<file path="config.mk">
export PLATFORM = asap7
export DESIGN_NAME = decode_branch_flat
export DESIGN_NICKNAME = d
export VERILOG_FILES = /design/src/rtl/decode_branch_pkg.sv /design/src/rtl/decode_branch_if.sv /design/src/rtl/decode_branch_branch_resolve.sv /design/src/rtl/decode_branch.sv /design/src/flat_wrapper.sv
export SDC_FILE = /design/constraint.sdc
export NUM_CORES = 1
export LEC_CHECK = 0
export ABC_AREA = 1
export BUFFER_PORTS_ARGS = -buffer_cell BUFx2_ASAP7_75t_R
export CORE_MARGIN = 1
export CORE_UTILIZATION = 53
export CORNER = TC
export DETAILED_ROUTE_END_ITERATION = 8
export GPL_TIMING_DRIVEN = 0
export PLACE_DENSITY = 0.88
export SLEW_MARGIN = 20
export SYNTH_ARGS = -nofsm -noshare
export SYNTH_HDL_FRONTEND = slang
export SYNTH_SLANG_ARGS = --single-unit
</file>
<file path="constraint.sdc">
# times in ps, capacitances in fF
create_clock -name clk -period 250 [get_ports clk]
set_input_delay 50 -clock clk [delete_from_list [all_inputs] [get_ports clk]]
set_output_delay 50 -clock clk [all_outputs]
set_load 5 [all_outputs]
</file>
<file path="src/rtl/decode_branch_pkg.sv">
// Shared definitions for the decode/branch stage: widths, opcode values,
// instruction field positions, FSM state encoding and small decode helpers.
package decode_branch_pkg;

    localparam int ADDR_W = 8;
    localparam int INST_W = 16;

    // Instruction field positions: [15:12] op, [11:8] rd, [7:4] rs, [7:0] imm8
    localparam int OP_MSB  = 15;
    localparam int OP_LSB  = 12;
    localparam int RD_MSB  = 11;
    localparam int RD_LSB  = 8;
    localparam int RS_MSB  = 7;
    localparam int RS_LSB  = 4;
    localparam int IMM_MSB = 7;
    localparam int IMM_LSB = 0;

    localparam logic [3:0] OP_NOP  = 4'h0;
    localparam logic [3:0] OP_ADD  = 4'h1;
    localparam logic [3:0] OP_SUB  = 4'h2;
    localparam logic [3:0] OP_AND  = 4'h3;
    localparam logic [3:0] OP_OR   = 4'h4;
    localparam logic [3:0] OP_LDI  = 4'h5;
    localparam logic [3:0] OP_LD   = 4'h6;
    localparam logic [3:0] OP_ST   = 4'h7;
    localparam logic [3:0] OP_JMP  = 4'h8;
    localparam logic [3:0] OP_BZ   = 4'h9;
    localparam logic [3:0] OP_BNZ  = 4'hA;
    localparam logic [3:0] OP_CALL = 4'hB;
    localparam logic [3:0] OP_RET  = 4'hC;
    localparam logic [3:0] OP_HLT  = 4'hF;

    typedef enum logic [1:0] {
        ST_RUN   = 2'd0,
        ST_FLUSH = 2'd1,
        ST_HALT  = 2'd2
    } state_e;

    // D and E are the only unassigned opcodes.
    function automatic logic op_is_legal(input logic [3:0] op);
        return !(op == 4'hD || op == 4'hE);
    endfunction

    // Ops that write a destination register in execute.
    function automatic logic op_writes_reg(input logic [3:0] op);
        return (op == OP_ADD) || (op == OP_SUB) || (op == OP_AND) ||
               (op == OP_OR)  || (op == OP_LDI) || (op == OP_LD);
    endfunction

endpackage

</file>
<file path="src/rtl/decode_branch_if.sv">
// Fetch/execute side bus of the decode stage.
//   master : fetch/execute side (drives bjinst, nxtadrsr, zf_in, zf_we)
//   slave  : decode stage (drives PCd, bj and the registered execute fields)
// There is no valid/ready handshake: an instruction is presented every
// cycle (16'h0000 = NOP/squash), and bj is a one-cycle-registered redirect
// request that fetch must obey on the cycle it sees it.
interface decode_branch_if;
    import decode_branch_pkg::*;

    logic [INST_W-1:0] bjinst;
    logic [ADDR_W-1:0] nxtadrsr;
    logic              zf_in;
    logic              zf_we;
    logic [ADDR_W-1:0] PCd;
    logic              bj;
    logic [3:0]        ex_op;
    logic [3:0]        ex_rd;
    logic [3:0]        ex_rs;
    logic [7:0]        ex_imm;
    logic              ex_we;
    logic              halted;
    logic              illegal;

    modport master (
        output bjinst, nxtadrsr, zf_in, zf_we,
        input  PCd, bj, ex_op, ex_rd, ex_rs, ex_imm, ex_we, halted, illegal
    );

    modport slave (
        input  bjinst, nxtadrsr, zf_in, zf_we,
        output PCd, bj, ex_op, ex_rd, ex_rs, ex_imm, ex_we, halted, illegal
    );

endinterface

</file>
<file path="src/rtl/decode_branch_branch_resolve.sv">
// Combinational control-flow resolution for one decoded instruction.
// Ports:
//   op_i, imm8_i, nxtadr_i      opcode, 8-bit immediate, address of instruction
//   zf_eff_i                    zero flag after same-cycle forwarding
//   ret_addr_i, ret_valid_i     single-entry return register
//   redirect_o, target_o        redirect request and its target
//   halt_o                      instruction is HLT
//   ret_push_o, ret_addr_new_o  CALL: load return register with nxtadr+1
//   ret_pop_o                   RET with a valid return address
//   ret_err_o                   RET while the return register is empty
module branch_resolve
    import decode_branch_pkg::*;
#(
    parameter logic [ADDR_W-1:0] RESET_PC = '0
) (
    input  logic [3:0]        op_i,
    input  logic [ADDR_W-1:0] imm8_i,
    input  logic [ADDR_W-1:0] nxtadr_i,
    input  logic              zf_eff_i,
    input  logic [ADDR_W-1:0] ret_addr_i,
    input  logic              ret_valid_i,
    output logic              redirect_o,
    output logic [ADDR_W-1:0] target_o,
    output logic              halt_o,
    output logic              ret_push_o,
    output logic [ADDR_W-1:0] ret_addr_new_o,
    output logic              ret_pop_o,
    output logic              ret_err_o
);

    always_comb begin
        redirect_o     = 1'b0;
        target_o       = nxtadr_i;
        halt_o         = 1'b0;
        ret_push_o     = 1'b0;
        ret_pop_o      = 1'b0;
        ret_err_o      = 1'b0;
        // Natural 8-bit wrap: a CALL at 0xFF returns to 0x00.
        ret_addr_new_o = nxtadr_i + {{(ADDR_W-1){1'b0}}, 1'b1};

        case (op_i)
            OP_JMP: begin
                redirect_o = 1'b1;
                target_o   = imm8_i;
            end
            OP_BZ: begin
                redirect_o = zf_eff_i;
                target_o   = imm8_i;
            end
            OP_BNZ: begin
                redirect_o = !zf_eff_i;
                target_o   = imm8_i;
            end
            OP_CALL: begin
                redirect_o = 1'b1;
                target_o   = imm8_i;
                ret_push_o = 1'b1;
            end
            OP_RET: begin
                redirect_o = 1'b1;
                if (ret_valid_i) begin
                    target_o  = ret_addr_i;
                    ret_pop_o = 1'b1;
                end else begin
                    target_o  = RESET_PC;
                    ret_err_o = 1'b1;
                end
            end
            OP_HLT: begin
                // Park fetch on the HLT instruction itself.
                redirect_o = 1'b1;
                target_o   = nxtadr_i;
                halt_o     = 1'b1;
            end
            default: ;
        endcase
    end

endmodule

</file>
<file path="src/rtl/decode_branch.sv">
// Decode stage paired with fetch. Decodes the instruction on bus.bjinst into
// registered execute fields and resolves control flow into a registered
// redirect (bus.bj / bus.PCd). Every output is registered, so there is no
// combinational path from bjinst to bj/PCd.
// Ports:
//   clk          rising-edge clock
//   rst          synchronous active-high reset
//   bus          decode_branch_if.slave: bjinst, nxtadrsr, zf_in, zf_we in;
//                PCd, bj, ex_op/rd/rs/imm/we, halted, illegal out
//   dbg_state_o  current FSM state
module decode_branch
    import decode_branch_pkg::*;
#(
    parameter logic [ADDR_W-1:0] RESET_PC = 8'h00
) (
    input  logic           clk,
    input  logic           rst,
    decode_branch_if.slave bus,
    output state_e         dbg_state_o
);

    state_e            state_q, state_d;
    logic [ADDR_W-1:0] pcd_q, pcd_d;
    logic              bj_q, bj_d;
    logic [3:0]        ex_op_q, ex_op_d;
    logic [3:0]        ex_rd_q, ex_rd_d;
    logic [3:0]        ex_rs_q, ex_rs_d;
    logic [7:0]        ex_imm_q, ex_imm_d;
    logic              ex_we_q, ex_we_d;
    logic              halted_q, halted_d;
    logic              illegal_q, illegal_d;
    logic              zf_q, zf_d;
    logic [ADDR_W-1:0] ret_addr_q, ret_addr_d;
    logic              ret_valid_q, ret_valid_d;

    logic [3:0]        op;
    logic              zf_eff;
    logic              br_redirect;
    logic [ADDR_W-1:0] br_target;
    logic              br_halt;
    logic              br_push;
    logic [ADDR_W-1:0] br_ret_new;
    logic              br_pop;
    logic              br_err;

    assign op = bus.bjinst[OP_MSB:OP_LSB];
    // A flag written by execute this cycle is forwarded to the branch.
    assign zf_eff = bus.zf_we ? bus.zf_in : zf_q;

    branch_resolve #(
        .RESET_PC (RESET_PC)
    ) u_branch_resolve (
        .op_i           (op),
        .imm8_i         (bus.bjinst[IMM_MSB:IMM_LSB]),
        .nxtadr_i       (bus.nxtadrsr),
        .zf_eff_i       (zf_eff),
        .ret_addr_i     (ret_addr_q),
        .ret_valid_i    (ret_valid_q),
        .redirect_o     (br_redirect),
        .target_o       (br_target),
        .halt_o         (br_halt),
        .ret_push_o     (br_push),
        .ret_addr_new_o (br_ret_new),
        .ret_pop_o      (br_pop),
        .ret_err_o      (br_err)
    );

    always_ff @(posedge clk) begin
        if (rst) begin
            state_q <= ST_RUN;
        end else begin
            state_q <= state_d;
        end
    end

    always_comb begin
        state_d     = state_q;
        pcd_d       = pcd_q;
        bj_d        = 1'b0;
        ex_op_d     = 4'h0;
        ex_rd_d     = 4'h0;
        ex_rs_d     = 4'h0;
        ex_imm_d    = 8'h00;
        ex_we_d     = 1'b0;
        halted_d    = halted_q;
        illegal_d   = 1'b0;
        ret_addr_d  = ret_addr_q;
        ret_valid_d = ret_valid_q;
        // The flag tracks execute in every state, including FLUSH and HALT.
        zf_d        = zf_eff;

        case (state_q)
            ST_RUN: begin
                if (op_is_legal(op)) begin
                    ex_op_d  = op;
                    ex_rd_d  = bus.bjinst[RD_MSB:RD_LSB];
                    ex_rs_d  = bus.bjinst[RS_MSB:RS_LSB];
                    ex_imm_d = bus.bjinst[IMM_MSB:IMM_LSB];
                    ex_we_d  = op_writes_reg(op);
                end else begin
                    illegal_d = 1'b1;
                end

                if (br_redirect) begin
                    bj_d    = 1'b1;
                    pcd_d   = br_target;
                    state_d = br_halt ? ST_HALT : ST_FLUSH;
                end
                if (br_halt) begin
                    halted_d = 1'b1;
                end
                if (br_push) begin
                    ret_addr_d  = br_ret_new;
                    ret_valid_d = 1'b1;
                end
                if (br_pop) begin
                    ret_valid_d = 1'b0;
                end
                if (br_err) begin
                    illegal_d = 1'b1;
                end
            end
            ST_FLUSH: begin
                // Instruction on bjinst is the wrong-path one fetched before
                // the redirect took effect; drop it.
                state_d = ST_RUN;
            end
            ST_HALT: begin
                bj_d     = 1'b1;
                halted_d = 1'b1;
            end
            default: begin
                state_d = ST_RUN;
            end
        endcase
    end

    always_ff @(posedge clk) begin
        if (rst) begin
            pcd_q       <= '0;
            bj_q        <= 1'b0;
            ex_op_q     <= 4'h0;
            ex_rd_q     <= 4'h0;
            ex_rs_q     <= 4'h0;
            ex_imm_q    <= 8'h00;
            ex_we_q     <= 1'b0;
            halted_q    <= 1'b0;
            illegal_q   <= 1'b0;
            zf_q        <= 1'b0;
            ret_addr_q  <= '0;
            ret_valid_q <= 1'b0;
        end else begin
            pcd_q       <= pcd_d;
            bj_q        <= bj_d;
            ex_op_q     <= ex_op_d;
            ex_rd_q     <= ex_rd_d;
            ex_rs_q     <= ex_rs_d;
            ex_imm_q    <= ex_imm_d;
            ex_we_q     <= ex_we_d;
            halted_q    <= halted_d;
            illegal_q   <= illegal_d;
            zf_q        <= zf_d;
            ret_addr_q  <= ret_addr_d;
            ret_valid_q <= ret_valid_d;
        end
    end

    assign bus.PCd      = pcd_q;
    assign bus.bj       = bj_q;
    assign bus.ex_op    = ex_op_q;
    assign bus.ex_rd    = ex_rd_q;
    assign bus.ex_rs    = ex_rs_q;
    assign bus.ex_imm   = ex_imm_q;
    assign bus.ex_we    = ex_we_q;
    assign bus.halted   = halted_q;
    assign bus.illegal  = illegal_q;
    assign dbg_state_o  = state_q;

endmodule

</file>
<file path="src/flat_wrapper.sv">
// flat-port wrapper written by rule: the top's interface ports become plain ports
module decode_branch_flat import decode_branch_pkg::*;
#(
    parameter logic [ADDR_W-1:0] RESET_PC = 8'h00
)
  (clk, rst, dbg_state_o, bus_bjinst, bus_nxtadrsr, bus_zf_in, bus_zf_we, bus_PCd, bus_bj, bus_ex_op, bus_ex_rd, bus_ex_rs, bus_ex_imm, bus_ex_we, bus_halted, bus_illegal);
  decode_branch_if bus_i ();
  input  logic clk;
  input  logic rst;
  output state_e dbg_state_o;
  input wire logic [$bits(bus_i.bjinst)-1:0] bus_bjinst;
  input wire logic [$bits(bus_i.nxtadrsr)-1:0] bus_nxtadrsr;
  input wire logic [$bits(bus_i.zf_in)-1:0] bus_zf_in;
  input wire logic [$bits(bus_i.zf_we)-1:0] bus_zf_we;
  output wire logic [$bits(bus_i.PCd)-1:0] bus_PCd;
  output wire logic [$bits(bus_i.bj)-1:0] bus_bj;
  output wire logic [$bits(bus_i.ex_op)-1:0] bus_ex_op;
  output wire logic [$bits(bus_i.ex_rd)-1:0] bus_ex_rd;
  output wire logic [$bits(bus_i.ex_rs)-1:0] bus_ex_rs;
  output wire logic [$bits(bus_i.ex_imm)-1:0] bus_ex_imm;
  output wire logic [$bits(bus_i.ex_we)-1:0] bus_ex_we;
  output wire logic [$bits(bus_i.halted)-1:0] bus_halted;
  output wire logic [$bits(bus_i.illegal)-1:0] bus_illegal;
  assign bus_i.bjinst = bus_bjinst;
  assign bus_i.nxtadrsr = bus_nxtadrsr;
  assign bus_i.zf_in = bus_zf_in;
  assign bus_i.zf_we = bus_zf_we;
  assign bus_PCd = bus_i.PCd;
  assign bus_bj = bus_i.bj;
  assign bus_ex_op = bus_i.ex_op;
  assign bus_ex_rd = bus_i.ex_rd;
  assign bus_ex_rs = bus_i.ex_rs;
  assign bus_ex_imm = bus_i.ex_imm;
  assign bus_ex_we = bus_i.ex_we;
  assign bus_halted = bus_i.halted;
  assign bus_illegal = bus_i.illegal;
  decode_branch #(.RESET_PC(RESET_PC)) u_core (.clk(clk), .rst(rst), .bus(bus_i), .dbg_state_o(dbg_state_o));
endmodule
</file>
==> run_results.csv <==
group,metric,value,unit
logic_synthesis,synth_nets,259,
min_path,hold_class,"input port to flop",
worst_setup_path,timing_worst_setup_path_type,"flop to flop",
timing,slew_violations,0,
die,die_h,9.42,microns
layout,num-fill-cells,297,
timing,rsz0062_at_grt,"no",
worst_setup_path,path_max_fanout,9,
min_path,min_from,"bus_bjinst[9]",
die,ios,62,
timing,fin_crit_sh,0.937,
clock_network,cts_max_level,2,
layout,layout_commonest_cell,"BUFx2",
logic_synthesis,syn_inst,231,
timing,clock.fmax,4270,MHz
die,initial_core_util,0.545,
layout,final_cell_mix,"BUFx2, DFFHQNx1, INVx1",
route,ant_nets,0,
power,p_total,0.451,mW
logic_synthesis,ys_seq_area_frac,0.400,
flow_run,cap_violations,0,
global_routing,grt_pass1_vias,1920,
route,vias,2002,
die,rows,27,
power,power_leakage,29.7,nW
logic_synthesis,avgSynthCellArea,0.126,sq um
power,switching_share,0.324,
global_routing,grt_pass1_wl,803,microns
clock_network,cts_buffer_depth,2,
place,dp_hpwl,408,microns
clock_network,cts.sinks,40,
power,p_comb_frac,0.295,
die,die_area,88.8,sq um
worst_setup_path,required,291,ps
timing,period_needed,234,ps
die,die_x,9.42,microns
global_routing,grt_max_degree,13,
logic_synthesis,async_reset_ff_frac,0,
global_routing,use_m2,0.150,
power,ir_drop,0.00270,V
clock_network,insertion_delay,53,ps
layout,antennaDiodeCount,0,
layout,final_nets,328,
layout,syn2layout_area_growth,23.5,%
min_path,holdPathEnd,"u_core.bus.ex_rd[1]",
place,globalplace.congestion,0.495,
logic_synthesis,yosys_register_bits,40,
worst_setup_path,worst_r2r_path_depth,7,
timing,hold_violations,0,
global_routing,gr-max-usage-layer,"M2",
status,status,"completed",
global_routing,grt_use_total,0.0707,
layout,drive_gt1_frac,0.382,
worst_setup_path,reg2reg_from,"u_core.dbg_state_o[0]",
logic_synthesis,synth_cell_type_count,25,
power,p_seq_frac,0.475,
global_routing,grtUsagem3,0.129,
logic_synthesis,syn_area,29.2,sq um
power,power_switching,0.146,mW
worst_setup_path,r2r_slack,16,ps
timing,setup_viol,0,
power,p_int,0.305,mW
route,routed_via_density,5.64,
die,core-area,53.5,sq um
layout,final_util,0.673,
worst_setup_path,reg2reg_to,"u_core.ret_addr_q[4]",
logic_synthesis,synth-warning-count,1,
route,drtIter0Drc,24,
worst_setup_path,cp-start-kind,"flop",
worst_setup_path,cp-end-kind,"flop",
min_path,whs_path_depth,2,
timing,slew_headroom,0.723,
clock_network,cts_tree,"done",
route,drt_pass1_iterations,2,
clock_network,cts_buffers,5,
route,wirelength,485,microns
place,portBuffers,60,
worst_setup_path,arrival,275,ps
clock_network,clk_pin_slew_worst_paths,37,ps
route,drcViolationCount,0,
timing,tightestPinTransition,88.6,ps
timing,worst_clock_skew,3.74,ps
clock_network,clock-root-buffer,"BUFx2",
global_routing,grt_util_m4,0.0317,
power,power.share.clock,0.230,
global_routing,overflow,0,
route,wl_per_cell,1.37,microns
power,power_density,12500,nW/um^2
logic_synthesis,synth_ff_type,"DFFHQNx1",
[per-layer routing]
layer,up-vias,routed length (microns)
M7,-,0
M6,0,0
M5,0,30
M4,33,54
M3,105,212
M2,1005,186
M1,859,-
[repair_timing]
item                                    CTS  global route
resized for setup                         0             1
setup buffers                             1             1
endpoints found under the setup margin    7             7
hold buffers                              0             0
[cells by family (layout without fill, tap and decap cells)]
family,Yosys count,count (layout),synth area share
simple gates,76,76,0.247
compound gates,55,55,0.211
buf+inv,54,124,0.108
flops,40,40,0.400
xor+xnor,6,6,0.0335
[synthesized netlist by cell type, types with 2 or more instances]
| master | n | share of area |
|---|---|---|
| OA21x2 | 3 | 0.010 |
| INVx2 | 3 | 0.0060 |
| AND3x1 | 23 | 0.069 |
| NOR2x1 | 18 | 0.054 |
| NAND2x2 | 3 | 0.015 |
| NOR2x2 | 3 | 0.015 |
| INVx1 | 37 | 0.055 |
| DFFHQNx1 | 40 | 0.40 |
| XNOR2x2 | 4 | 0.022 |
| AND4x1 | 2 | 0.0070 |
| AO21x1 | 9 | 0.027 |
| OAI21x1 | 22 | 0.088 |
| BUFx2 | 8 | 0.020 |
| NAND2x1 | 12 | 0.036 |
| BUFx6f | 4 | 0.020 |
| AND2x2 | 11 | 0.033 |
| AND2x4 | 2 | 0.010 |
| AOI21x1 | 20 | 0.080 |
[power by group through the flow]
stage	sequential, mW	clock [mW]	combinational [mW]
finish	0.214	0.104	0.133
global placement	0.222	0	0.131
floorplan	0.222	0	0.100
global route	0.215	0.111	0.139
detailed placement	0.223	0	0.132
CTS	0.214	0.106	0.133
[cell type report]
type	instances	area, sq um	share of cell area
multi-input combinational	137	14.4	0.398
sequential	40	11.7	0.324
timing repair buffer	62	4.55	0.126
inverter	41	1.90	0.0526
tap	54	1.57	0.0437
buffer	13	1.28	0.0356
clock buffer	7	0.642	0.0178
clock inverter	1	0.0729	0.00202
[through the flow]
| stage | worst slack (ps) | cells | TNS (ps) | hold slack, ps | instance area (sq um) |
|---|---|---|---|---|---|
| global route | 3.58 | 355 | 0 | 1.26 | 36.0 |
| finish | 15.7 | 355 | 0 | 6.05 | 36.0 |
| CTS | 3.38 | 354 | 0 | 4.64 | 35.9 |
| global placement | -3.48 | 345 | -9.96 | 55.8 | 35.1 |
| detailed placement | -7.00 | 345 | -23.8 | 57.7 | 35.1 |
| floorplan | 14.6 | 231 | 0 | 52.6 | 29.2 |
[critical path: stages, from the launching register on]
cell,delay (ps)
DFFHQNx1,67
NAND2x1,21
INVx2,18
AND3x1,29
BUFx4f,29
INVx4,17
AO21x1,27
AOI21x1,13
[sequential cells by signal, indices dropped and copies added, names as in the netlist]
name,count
u_core.zf_q,1
u_core.bus.ex_rd,4
u_core.ret_valid_q,1
u_core.bus.illegal,1
u_core.dbg_state_o,2
u_core.bus.ex_imm,7
u_core.bus.ex_op,4
u_core.bus.PCd,8
u_core.ret_addr_q,8
u_core.bus.ex_we,1
u_core.bus.halted,1
u_core.bus.ex_rs,1
u_core.bus.bj,1
[worst max-delay path by stage]
stage	start	to	cells past startpoint
floorplan	u_core.dbg_state_o[1]	u_core.ret_addr_q[1]	7
global placement	bus_bjinst[14]	u_core.bus.PCd[6]	10
detailed placement	bus_bjinst[14]	u_core.bus.PCd[7]	10
CTS	u_core.dbg_state_o[0]	u_core.ret_addr_q[4]	7
global route	u_core.dbg_state_o[0]	u_core.ret_addr_q[3]	7
finish	u_core.dbg_state_o[0]	u_core.ret_addr_q[4]	7
Power figures use the tool's default switching activity.
